<file path="src/rtl/vend_sequencer.sv">
// Purpose: multi-product vending controller: coin credit, price check, dispense handshake, change/refund.
// Latency: every output is registered; a response appears in the cycle after the input that caused it.
// Backpressure: no input stalls; disp_req is held until disp_ack; coins that cannot be taken are bounced on coin_reject.
//
// Ports:
//   clk, reset_n                   clock (rising edge) and asynchronous active-low reset
//   coin[1:0]                      coin pulse: 01 = 1 unit, 10 = 2 units, 11 = invalid
//   sel_valid, sel[1:0]            product selection strobe and index
//   cancel                         refund request
//   disp_ack                       motor done (level, only looked at while dispensing)
//   disp_req, disp_id[1:0]         dispense request and product index
//   change_pulse                   one pulse per 1-unit coin paid back
//   coin_reject, sel_short         1-cycle notification pulses
//   credit[CREDIT_W-1:0]           current credit in units
//   busy                           high while dispensing or paying change
//   fault                          sticky motor-timeout flag
module vend_sequencer #(
    parameter int CREDIT_W     = 4,
    parameter int MAX_CREDIT   = 12,
    parameter int PRICE0       = 2,
    parameter int PRICE1       = 3,
    parameter int PRICE2       = 4,
    parameter int PRICE3       = 6,
    parameter int IDLE_TIMEOUT = 1000,
    parameter int ACK_TIMEOUT  = 200
) (
    input  logic                clk,
    input  logic                reset_n,
    input  logic [1:0]          coin,
    input  logic                sel_valid,
    input  logic [1:0]          sel,
    input  logic                cancel,
    input  logic                disp_ack,
    output logic                disp_req,
    output logic [1:0]          disp_id,
    output logic                change_pulse,
    output logic                coin_reject,
    output logic                sel_short,
    output logic [CREDIT_W-1:0] credit,
    output logic                busy,
    output logic                fault
);

    localparam int IDLE_W = $clog2(IDLE_TIMEOUT + 1);
    localparam int ACK_W  = $clog2(ACK_TIMEOUT + 1);

    typedef enum logic [1:0] {
        ST_IDLE     = 2'd0,
        ST_CREDIT   = 2'd1,
        ST_DISPENSE = 2'd2,
        ST_CHANGE   = 2'd3
    } state_t;

    state_t              state, state_n;
    logic [CREDIT_W-1:0] credit_n;
    logic                disp_req_n;
    logic [1:0]          disp_id_n;
    logic                change_pulse_n;
    logic                coin_reject_n;
    logic                sel_short_n;
    logic                busy_n;
    logic                fault_n;
    logic [IDLE_W-1:0]   idle_cnt, idle_cnt_n;
    logic [ACK_W-1:0]    ack_cnt, ack_cnt_n;

    logic [CREDIT_W-1:0] coin_units;
    logic                coin_present;
    logic                coin_ok;
    logic [CREDIT_W-1:0] price_sel;
    logic [CREDIT_W-1:0] price_cur;

    function automatic logic [CREDIT_W-1:0] price_of(input logic [1:0] idx);
        logic [CREDIT_W-1:0] p;
        unique case (idx)
            2'd0: p = CREDIT_W'(PRICE0);
            2'd1: p = CREDIT_W'(PRICE1);
            2'd2: p = CREDIT_W'(PRICE2);
            2'd3: p = CREDIT_W'(PRICE3);
        endcase
        return p;
    endfunction

    // Coin decode and ceiling test; the sum is widened one bit so it cannot wrap.
    always_comb begin
        coin_units = '0;
        case (coin)
            2'b01:   coin_units = CREDIT_W'(1);
            2'b10:   coin_units = CREDIT_W'(2);
            default: coin_units = '0;
        endcase
        coin_present = (coin != 2'b00);
        coin_ok      = (coin != 2'b11) &&
                       (({1'b0, credit} + {1'b0, coin_units}) <= (CREDIT_W + 1)'(MAX_CREDIT));
        price_sel    = price_of(sel);
        price_cur    = price_of(disp_id);
    end

    always_comb begin
        state_n        = state;
        credit_n       = credit;
        disp_req_n     = disp_req;
        disp_id_n      = disp_id;
        change_pulse_n = 1'b0;
        coin_reject_n  = 1'b0;
        sel_short_n    = 1'b0;
        fault_n        = fault;
        idle_cnt_n     = idle_cnt;
        ack_cnt_n      = ack_cnt;

        unique case (state)
            ST_IDLE: begin
                idle_cnt_n = '0;
                ack_cnt_n  = '0;
                // Credit is zero here, so every product is unaffordable.
                if (sel_valid) begin
                    sel_short_n = 1'b1;
                end
                if (coin_present) begin
                    if (coin_ok) begin
                        credit_n = credit + coin_units;
                        state_n  = ST_CREDIT;
                    end else begin
                        coin_reject_n = 1'b1;
                    end
                end
            end

            ST_CREDIT: begin
                if (cancel) begin
                    state_n       = ST_CHANGE;
                    coin_reject_n = coin_present;
                end else if (sel_valid && (credit >= price_sel)) begin
                    // Price check uses the credit before any same-cycle coin.
                    credit_n      = credit - price_sel;
                    disp_id_n     = sel;
                    disp_req_n    = 1'b1;
                    ack_cnt_n     = '0;
                    state_n       = ST_DISPENSE;
                    coin_reject_n = coin_present;
                end else begin
                    // A refused selection does not block a same-cycle coin.
                    if (sel_valid) begin
                        sel_short_n = 1'b1;
                    end
                    if (coin_present) begin
                        if (coin_ok) begin
                            credit_n = credit + coin_units;
                        end else begin
                            coin_reject_n = 1'b1;
                        end
                    end
                    if (sel_valid || (coin_present && coin_ok)) begin
                        idle_cnt_n = '0;
                    end else if (idle_cnt == IDLE_W'(IDLE_TIMEOUT - 1)) begin
                        state_n = ST_CHANGE;
                    end else begin
                        idle_cnt_n = idle_cnt + IDLE_W'(1);
                    end
                end
            end

            ST_DISPENSE: begin
                coin_reject_n = coin_present;
                if (disp_ack) begin
                    disp_req_n = 1'b0;
                    state_n    = (credit != '0) ? ST_CHANGE : ST_IDLE;
                end else if (ack_cnt == ACK_W'(ACK_TIMEOUT - 1)) begin
                    // Motor never answered: give the money back and latch the fault.
                    disp_req_n = 1'b0;
                    credit_n   = credit + price_cur;
                    fault_n    = 1'b1;
                    state_n    = ST_CHANGE;
                end else begin
                    ack_cnt_n = ack_cnt + ACK_W'(1);
                end
            end

            ST_CHANGE: begin
                coin_reject_n = coin_present;
                // Pulse high one cycle, low the next; credit drops with each high cycle.
                if (change_pulse) begin
                    if (credit == '0) begin
                        state_n = ST_IDLE;
                    end
                end else if (credit != '0) begin
                    change_pulse_n = 1'b1;
                    credit_n       = credit - CREDIT_W'(1);
                end else begin
                    state_n = ST_IDLE;
                end
            end
        endcase

        busy_n = (state_n == ST_DISPENSE) || (state_n == ST_CHANGE);
    end

    always_ff @(posedge clk or negedge reset_n) begin
        if (!reset_n) begin
            state        <= ST_IDLE;
            credit       <= '0;
            disp_req     <= 1'b0;
            disp_id      <= 2'd0;
            change_pulse <= 1'b0;
            coin_reject  <= 1'b0;
            sel_short    <= 1'b0;
            busy         <= 1'b0;
            fault        <= 1'b0;
            idle_cnt     <= '0;
            ack_cnt      <= '0;
        end else begin
            state        <= state_n;
            credit       <= credit_n;
            disp_req     <= disp_req_n;
            disp_id      <= disp_id_n;
            change_pulse <= change_pulse_n;
            coin_reject  <= coin_reject_n;
            sel_short    <= sel_short_n;
            busy         <= busy_n;
            fault        <= fault_n;
            idle_cnt     <= idle_cnt_n;
            ack_cnt      <= ack_cnt_n;
        end
    end

    // Every route into CHANGE carries non-zero credit.
    a_change_has_credit: assert property (@(posedge clk) disable iff (!reset_n)
        ((state != ST_CHANGE) && (state_n == ST_CHANGE)) |-> (credit_n != '0));

    a_credit_ceiling: assert property (@(posedge clk) disable iff (!reset_n)
        credit <= CREDIT_W'(MAX_CREDIT));

endmodule

</file>
<file path="config.mk">
export PLATFORM = ihp-sg13g2
export DESIGN_NAME = vend_sequencer
export DESIGN_NICKNAME = d
export VERILOG_FILES = /design/src/rtl/vend_sequencer.sv
export SDC_FILE = /design/constraint.sdc
export NUM_CORES = 1
export LEC_CHECK = 0
export BUFFER_PORTS_ARGS = -buffer_cell sg13g2_buf_4
export CORE_MARGIN = 20
export CORE_UTILIZATION = 65
export DETAILED_ROUTE_END_ITERATION = 8
export GPL_ROUTABILITY_DRIVEN = 0
export GPL_TIMING_DRIVEN = 0
export PLACE_DENSITY = 0.9
export SLEW_MARGIN = 0
export SYNTH_ARGS = -nofsm -noshare
export SYNTH_HDL_FRONTEND = slang
export SYNTH_SLANG_ARGS = --single-unit
export TNS_END_PERCENT = 100
</file>
<file path="constraint.sdc">
create_clock -name clk -period 3.5 [get_ports clk]
set_clock_uncertainty 0.1 [all_clocks]
set_input_delay 0.875 -clock clk [delete_from_list [all_inputs] [get_ports clk]]
set_output_delay 0.875 -clock clk [all_outputs]
set_load 0.005 [all_outputs]
</file>
==> results.tsv, run 1 <==
metric	value	unit
first-pass GRT wire length	14200	um
gr ovfl total	0	
Starting Density	68.2	%
largest net degree at the start of global routing	9	
final instance area	4580	um^2
post-synthesis mux area share	2.25	%
DRC errors left	0	
Final nets	355	
synthesized flop and latch total	31	
Chip Height	119	um
HPWL Detailed	6390	um
Pwr Total	1.64	mW
hold depth	1	
Tap Cells	0	
Core Rows	20	
Levels on crit path	9	
gr usage total	8.86	%
HP Start	fault	
DRT iter0 DRCs	203	
RSZ-0062 raised after global routing	false	
P&R area growth vs syn	13.6	%
iteration count of the initial detailed-routing pass	5	
worst hold path class	flip-flop to flip-flop	
largest family of logic cells by synthesized area	simple AND/OR/NAND/NOR gates	
Final period util	56.0	%
R2R cell count	10	
Syn Inst Count	298	
largest fanout on the critical path	8	
cts hold-fix bufs	0	
CTS tree	done	
number of synthesis warnings	1	
Max-Slew Margin vs Limit	85.1	%
Period minus WS final	1.96	ns
# diodes	0	
Cell Area, Synth	4030	um^2
Netlist cell types	28	
cells along the critical path	buf_4, nand2_1, a21o_1, nand3_1, o21ai_1, buf_2, buf_1, a21oi_1, or3_1	
max-fanout violation count	0	
compound-gate portion of the synthesized area	24.3	%
max_cap viols	0	
Net Count, Synth	307	
count of final setup violators	0	
delay-heaviest family, CP	simple AND/OR/NAND/NOR gates	
r2r setup slk	1.77	ns
vias in the first global route	2395	
Routed WL	8530	um
leakage power	109	nW
CTS H-tree lvls	3	
total clock sinks	31	
Crit. Startpoint	sel[0]	
port bufs	20	
Die X	119	um
Mapped Avg Cell Area	13.5	um^2
Max clock buf depth	2	
outcome	completed	
Slew Viols, Final	0	
Vias/cell	6.93	
CORE AREA	5910	um^2
Critical Setup Path Class	input port to flip-flop	
Critical Path Sink	state[0]	
DIE AREA	14100	um^2
crit path capture type	flip-flop	
Worst-Skew Late Latency	0.22	ns
Synth Flop Type	dfrbpq_1	
register area share after synthesis	37.7	%
cts repair resizes	0	
CP max-delay cell	nand3_1	
Setup Buffers After CTS	0	
DR WL/cell	24.7	um
layout cell share with drive strength beyond 1	11.6	%
Reg clk slew, reported paths	0.04	ns
placed inst area	4450	um^2
Setup crit start kind	input port	
Peak Freq	510	MHz
root buffer cell	buf_4	
post-route ant nets	0	
Critical Path RT	3.51	ns
CTS Buf Count	9	
worst slew pin tran	0.375	ns
Worst Path Arrival	1.97	ns
RR Startpoint	credit[3]	
Vias	2391	
initial antenna violation count	0	
Buf+Inv Stages, Crit Path	3	
Simple-Gate Fraction of Synth Area	28.1	%
R2R Path End	state[0]	
io pins	21	
Final Hold Viols	0	
PD cells	358	nW/um^2
Worst VDD drop	2.59	mV
Max stage delay on crit path	0.18	ns
XOR/XNOR Fraction of Synth Area	1.08	%
setup TNS	0	ns
[worst min-delay path by stage]
| stage | to | slack (ns) |
|---|---|---|
| after CTS | fault | 0.19 |
| final | fault | 0.19 |
| after floorplan | change_pulse | 0.16 |
| after detailed placement | fault | 0.18 |
| after global placement | fault | 0.18 |
| after global routing | fault | 0.19 |
[metal layers]
layer / routed length (um) / track usage (%) / vias up / part of all wire [%]
Metal3: 3690 / 13.0 / 122 / 43
Metal4: 650 / 0.511 / 0 / 7.6
Metal5: 0 / 0 / - / 0
Metal1: - / - / 1174 / -
Metal2: 4180 / 23.3 / 1095 / 49
[cell families after synthesis]
group | count (synthesis)
compound gates | 96
xor+xnor | 3
buf+inv | 37
flops | 31
mux | 5
simple gates | 126
[stage by stage]
step	std cells	hold WS, ns	worst slack, ns	util, %
floorplan	298	0.159	1.61	-
global placement	318	0.176	1.42	73.1
detailed placement	335	0.179	1.35	75.2
CTS	345	0.189	1.59	77.5
global route	345	0.193	1.49	77.5
finish	345	0.186	1.54	77.5
[synthesized netlist by cell type, types with 3 or more instances]
cell type / count / area share, %
inv_1: 20 / 2.7
nor4_1: 4 / 1.1
buf_4: 4 / 1.4
nor3_1: 14 / 3.2
buf_2: 4 / 0.90
or2_1: 6 / 1.4
a22oi_1: 8 / 2.2
o21ai_1: 41 / 9.2
mux2_1: 5 / 2.3
a221oi_1: 5 / 1.8
dfrbpq_1: 31 / 38
nand2b_1: 9 / 2.0
nand4_1: 6 / 1.6
a21oi_1: 24 / 5.4
nand2_1: 23 / 4.1
nand3_1: 13 / 2.9
nor2_1: 25 / 4.5
buf_1: 7 / 1.3
and2_1: 7 / 1.6
xnor2_1: 3 / 1.1
nor2b_1: 7 / 1.6
and3_1: 6 / 1.9
a21o_1: 18 / 5.7
[where the power goes]
group	internal (mW)	total [mW]	switching, mW
Clock	0.0948	0.184	0.0893
Combinational	0.321	0.740	0.419
Sequential	0.636	0.717	0.0818
[placed cells by master (no fill, tap or decap), types with 6 or more instances in the layout]
cell | netlist | layout
or2_1 | 6 | 6
nand2b_1 | 9 | 9
nor2b_1 | 7 | 7
and3_1 | 6 | 6
a21o_1 | 18 | 18
and2_1 | 7 | 7
o21ai_1 | 41 | 41
nor3_1 | 14 | 14
nor2_1 | 25 | 25
nand2_1 | 23 | 23
nand4_1 | 6 | 6
a22oi_1 | 8 | 8
a21oi_1 | 24 | 24
buf_4 | 4 | 33
buf_1 | 7 | 24
inv_1 | 20 | 21
nand3_1 | 13 | 13
dfrbpq_1 | 31 | 31
[worst reg2reg max path, stage by stage (launching register included)]
cell and delay [ns]:
dfrbpq_1 0.22, buf_2 0.10, buf_1 0.16, or2_1 0.11, a21o_1 0.08, nand3_1 0.18, o21ai_1 0.14, buf_2 0.11
buf_1 0.18, a21oi_1 0.07, or3_1 0.16
[flip-flops by register name, indices dropped and copies added, names as in the netlist, 2 cells and up]
name and count:
credit 4, ack_cnt 8, disp_id 2, idle_cnt 10
[final cells by class]
class | instances | area (um^2)
Timing Repair Buffer | 37 | 414
Sequential cell | 31 | 1520
Multi-Input combinational cell | 230 | 2240
Clock inverter | 1 | 5.44
Inverter | 22 | 123
Fill cell | 271 | 1330
Clock buffer | 9 | 131
Buffer | 15 | 145
(Power assumes the default switching activity.)
==> inputs of run 2 (changes only) <==
Settings changed: ABC_AREA set to 1, CORE_UTILIZATION 65 to 54, PLACE_DENSITY 0.9 to 0.8.
Clock period 3.5 ns to 1.6 ns, I/O delays scaled along.
==> results.tsv, run 2 <==
metric	value	unit	change
outcome	completed		
Max stage delay on crit path	0.15	ns	-0.03 ns
Peak Freq	651	MHz	
iteration count of the initial detailed-routing pass	5		unchanged
biggest regs	idle_cnt (10), ack_cnt (8), credit (4)		
CORE AREA	6590	um^2	+11%
vias in the first global route	2059		-14%
Final period util	96.0	%	
R2R Path End	idle_cnt[6]		
Critical Setup Path Class	input port to flip-flop		
count leader, synth	nand2_1		
DR WL/cell	20.5	um	-17%
R2R cell count	11		+1
pre-CTS WS	-0.277	ns	-1.63 ns
Net Count, Synth	301		-2.0%
Critical Path RT	1.60	ns	-1.91 ns
PD cells	740	nW/um^2	+110%
fillers	348		+28%
number of synthesis warnings	1		unchanged
# diodes	0		unchanged
DRT iter0 DRCs	71		-65%
io pins	21		unchanged
count of final setup violators	0		unchanged
Period minus WS final	1.54	ns	
port bufs	20		unchanged
Final Util	68.2	%	-9.3 points
largest cells by area after synthesis	dfrbpq_1, nand2_1, nor2_1		
worst slew pin tran	0.263	ns	-0.112 ns
Starting Density	56.8	%	-11 points
Worst-Skew Late Latency	0.22	ns	about the same
register area share after synthesis	40.5	%	+2.9 points
Syn Inst Count	292		-2.0%
hold depth	2		+1
Synth top area share	40.5	%	+2.9 points
most frequent cells in the layout	nand2_1, nor2_1, inv_1		
Largest Register	idle_cnt		
Pwr Total	3.32	mW	+100%
post-route ant nets	0		unchanged
Tap Cells	0		unchanged
leakage power	155	nW	+42%
Reg clk slew, reported paths	0.04	ns	about the same
max_cap viols	0		unchanged
worst hold path class	flip-flop to flip-flop		
synthesized flop and latch total	31		unchanged
Netlist cell types	27		-3.6%
Hold Path Sink	ack_cnt[2]		
Slew Viols, Final	0		unchanged
busiest grt layer	Metal2		
first-pass GRT wire length	11800	um	-17%
cell taking the most area after synthesis	dfrbpq_1		
CTS H-tree lvls	3		unchanged
Worst Path Arrival	1.54	ns	-0.43 ns
Buf+Inv Stages, Crit Path	4		+1
initial antenna violation count	0		unchanged
P&R area growth vs syn	20.0	%	
layout cell share with drive strength beyond 1	22.9	%	+11 points
largest net degree at the start of global routing	9		unchanged
Final Hold Viols	0		unchanged
DRC errors left	0		unchanged
delay-heaviest family, CP	simple AND/OR/NAND/NOR gates		
setup TNS	0	ns	unchanged
root buffer cell	buf_4		
max reg flops	10		unchanged
RR Startpoint	credit[0]		
Chip Height	123	um	+3.8%
max-fanout violation count	0		unchanged
Mapped Avg Cell Area	12.8	um^2	-5.2%
r2r setup slk	0.08	ns	-1.69 ns
HPWL Detailed	5360	um	-16%
gr usage total	6.72	%	-2.1 points
Core Rows	21		+5.0%
CTS Buf Count	9		unchanged
DIE AREA	15200	um^2	+7.8%
total clock sinks	31		unchanged
Max-Slew Margin vs Limit	89.5	%	+4.5 points
GR Layer Usage Metal2	16.8	%	-6.5 points
Vias	2048		-14%
grt Metal4 use	0	%	-0.51 points
Worst VDD drop	9.51	mV	+270%
CP max-delay cell	nand3_1		
RSZ-0062 raised after global routing	true		
most common cell after layout, fill and taps aside	nand2_1		
largest fanout on the critical path	8		unchanged
Die X	123	um	+3.8%
gr ovfl total	0		unchanged
Metal3 usage	10.8	%	-2.2 points
cells along the critical path	buf_4, inv_4, nand3_1, a21oi_2, nor2_2, nor3_2, nor3_2, nor2_2, buf_2, buf_2, nand4_1, nand2_2		
CTS tree	done		
Vias/cell	5.87		-15%
Setup crit start kind	input port		
most common library cells after synthesis	nand2_1, nor2_1, dfrbpq_1		
crit path capture type	flip-flop		
Cell Area, Synth	3750	um^2	-7.1%
Final nets	359		+1.1%
Max clock buf depth	2		unchanged
HP Start	ack_cnt[2]		
Synth Flop Type	dfrbpq_1		
Routed WL	7160	um	-16%
Final WS setup	0.0645	ns	-1.48 ns
==> run 2: cell count changes after synthesis, sizes merged, moves of 6 or more <==
cell | before | now
a21o | 18 | 2
and2 | 7 | 0
buf | 15 | 4
inv | 22 | 36
nand2 | 23 | 73
nand2b | 9 | 3
nand4 | 6 | 14
nor2 | 25 | 48
nor3 | 14 | 7
o21ai | 41 | 15
xnor2 | 3 | 10
==> run 2: cells by family after synthesis <==
kind of cell    after synthesis  share of synthesized area, %
xor+xnor                     10                          3.87
flops                        31                          40.5
buf+inv                      40                          7.02
simple gates                164                          36.7
compound gates               47                          11.9
==> run 2: cell type report <==
cell class                      instances  area (um^2)  area share, %
Buffer                                  4         39.9          0.888
Inverter                               36          227           5.05
Multi-Input combinational cell        221         2010           44.7
Clock buffer                            9          131           2.91
Timing Repair Buffer                   47          559           12.4
Sequential cell                        31         1520           33.9
Clock inverter                          1         5.44          0.121
==> run 2: routing by layer <==
metal | wire length, um | part of all wire (%)
Metal2 | 3810 | 53
Metal4 | 182 | 2.5
Metal5 | 0 | 0
Metal3 | 3170 | 44
==> run 2: where the power goes <==
group / switching, mW / internal, mW
sequential: 0.139 / 1.33
combinational: 0.849 / 0.618
clock: 0.185 / 0.207
==> run 2: how the worst max path moves through the flow <==
| stage | from | endpoint | slack [ns] | depth (start not counted) |
|---|---|---|---|---|
| 2_1_floorplan | sel[1] | ack_cnt[6] | 0.14 | 11 |
| 3_3_place_gp | sel[1] | ack_cnt[6] | -0.1 | 12 |
| 3_5_place_dp | sel[1] | ack_cnt[7] | -0.28 | 12 |
| 4_1_cts | coin[1] | idle_cnt[2] | 0.03 | 14 |
| 5_1_grt | credit[0] | idle_cnt[6] | -0.09 | 13 |
| 6_report | sel[1] | idle_cnt[6] | 0.06 | 12 |
==> run 2: per-stage QoR <==
stage,hold WS [ns],instance area (um^2),cells
6_report,0.187,4490,349
5_1_grt,0.198,4490,349
4_1_cts,0.188,4280,336
3_5_place_dp,0.179,4120,324
3_3_place_gp,0.175,4040,312
2_1_floorplan,0.160,3750,292
==> run 2: timing repair <==
| item | CTS | global route |
|---|---|---|
| gates resized for setup | 4 | 24 |
| pin swaps | 3 | 14 |
| setup buffers | 2 | 13 |
| hold buffers | 0 | 0 |
| endpoints found under the setup margin | 15 | 24 |
| endpoints found under the hold margin | 0 | 0 |
==> run 2: worst reg2reg max path, stage delays in order (launching register included) <==
cell and delay (ns):
dfrbpq_2 0.22, inv_4 0.05, nand3_1 0.14, a21oi_2 0.13, nor2_2 0.05, nor3_2 0.10
nor3_2 0.08, nor2_2 0.09, buf_2 0.11, buf_2 0.13, nand4_1 0.15, nand2_2 0.05
==> inputs of run 3 (changes only) <==
Settings changed: GPL_ROUTABILITY_DRIVEN 0 to 1, SETUP_SLACK_MARGIN set to 0.3.
==> results.tsv, run 3 (same netlist as run 2, synthesis figures left out) <==
metric	value	unit	change
count of final setup violators	0		unchanged
DIE AREA	15200	um^2	unchanged
Worst Path Arrival	1.55	ns	about the same
gr usage total	8.43	%	+1.7 points
max reg flops	10		unchanged
Final Hold Viols	0		unchanged
R2R cell count	9		-2
Max-Slew Margin vs Limit	89.8	%	+0.27 points
setup TNS	0	ns	unchanged
Max clock buf depth	2		unchanged
CORE AREA	6590	um^2	unchanged
final instance area	5480	um^2	+22%
most frequent cells in the layout	buf_1, nand2_1, nand2_2		
first-pass GRT wire length	14400	um	+23%
iteration count of the initial detailed-routing pass	4		-1
post-route ant nets	0		unchanged
most common cell after layout, fill and taps aside	buf_1		
Slew Viols, Final	0		unchanged
worst hold path class	flip-flop to flip-flop		
R2R Path End	ack_cnt[0]		
Final nets	423		+18%
Setup crit start kind	input port		
DR WL/cell	23.9	um	+16%
CTS Buf Count	9		unchanged
largest fanout on the critical path	4		-4
Critical Path RT	1.60	ns	about the same
Reg area	1530	um^2	+0.24%
max-fanout violation count	0		unchanged
# diodes	0		unchanged
DRT iter0 DRCs	179		+150%
Largest Register	idle_cnt		
vias in the first global route	2321		+13%
Critical Setup Path Class	input port to flip-flop		
cells along the critical path	buf_4, o21ai_1, a21oi_2, nor2_2, nor3_2, o21ai_1, nand2_2, buf_8, nor2_2, buf_1, a21oi_2		
Fin Hold WS	0.189	ns	+0.00225 ns
placed inst area	4160	um^2	+0.92%
largest net degree at the start of global routing	9		unchanged
Vias/cell	6.16		+5.1%
Reg clk slew, reported paths	0.03	ns	about the same
layout cell share with drive strength beyond 1	36.6	%	+14 points
max_cap viols	0		unchanged
CTS H-tree lvls	3		unchanged
cts hold-fix bufs	0		unchanged
initial antenna violation count	0		unchanged
Final period util	96.7	%	+0.71 points
RR Startpoint	credit[2]		
PD cells	745	nW/um^2	+0.76%
Critical Path Sink	ack_cnt[0]		
fillers	238		-32%
Worst-Skew Late Latency	0.23	ns	about the same
Vias	2546		+24%
total clock sinks	31		unchanged
P&R area growth vs syn	46.3	%	
Period minus WS final	1.55	ns	+0.0113 ns
CP max-delay cell	o21ai_1		
Crit. Startpoint	sel[0]		
port bufs	20		unchanged
Peak Freq	647	MHz	-0.73%
io pins	21		unchanged
biggest regs	idle_cnt (10), ack_cnt (8), credit (4)		
Tap Cells	0		unchanged
Routed WL	9870	um	+38%
gr ovfl total	0		unchanged
Post-Place Cells	323		-0.31%
root buffer cell	buf_4		
Starting Density	56.8	%	unchanged
Worst VDD drop	5.99	mV	-37%
leakage power	121	nW	-22%
RSZ-0062 raised after global routing	true		
r2r setup slk	0.06	ns	-0.02 ns
DRC errors left	0		unchanged
Core Rows	21		unchanged
gpl congestion	0.508		
CTS tree	done		
worst slew pin tran	0.256	ns	-0.00682 ns
Max stage delay on crit path	0.17	ns	+0.02 ns
multi-input logic area	2200	um^2	+9.5%
crit path capture type	flip-flop		
outcome	completed		
Chip Height	123	um	unchanged
HPWL Detailed	5040	um	-5.9%
Finished Layout Cells	413		+18%
Die X	123	um	unchanged
==> run 3: how the worst min path moves through the flow <==
stage                 end  startpoint  cells past startpoint
3_5_place_dp   ack_cnt[2]  ack_cnt[2]                      2
2_1_floorplan  ack_cnt[2]  ack_cnt[2]                      2
4_1_cts        ack_cnt[2]  ack_cnt[2]                      2
6_report       ack_cnt[2]  ack_cnt[2]                      2
5_1_grt        ack_cnt[2]  ack_cnt[2]                      2
3_3_place_gp   ack_cnt[2]  ack_cnt[2]                      2
==> run 3: layout make-up <==
cell class	instances	share of cell area, %
Sequential cell	31	27.9
Inverter	36	4.90
Buffer	4	0.728
Timing Repair Buffer	111	23.9
Clock inverter	1	0.0993
Multi-Input combinational cell	221	40.1
Clock buffer	9	2.38
==> run 3: metrics by stage <==
step / worst slack, ns / power [mW] / util, %
finish: 0.0532 / 4.09 / 83.2
global route: -0.0269 / 4.33 / 83.2
CTS: 0.180 / 3.68 / 78.0
detailed placement: -0.318 / 2.78 / 63.1
global placement: -0.123 / 2.72 / 61.9
floorplan: 0.143 / 2.35 / -
==> run 3: worst max-delay path, delay by kind of cell <==
kind	cells	cell delay, ns
buffers and inverters	3	0.30
AOI/OAI and AO/OA	4	0.46
and+or+nand+nor	4	0.38
==> run 3: power by group <==
group	internal (mW)	switching [mW]
combinational	1.04	1.18
sequential	1.33	0.134
clock	0.207	0.196
total	2.58	1.51
==> run 3: per-layer routing <==
metal | part of all wire (%) | up-vias | routed length [um] | track usage, %
Metal5 | 0.041 | - | 4 | 0
Metal2 | 52 | 1147 | 5180 | 23.4
Metal3 | 38 | 174 | 3740 | 11.6
Metal4 | 9.6 | 2 | 948 | 0.215
Metal1 | - | 1223 | - | -
==> run 3: timing repair <==
item | 4_1_cts | 5_1_grt
pin swaps | 31 | 32
setup buffers | 71 | 9
cloned | 0 | 0
gates resized for setup | 57 | 57
setup endpoints to repair | 28 | 29
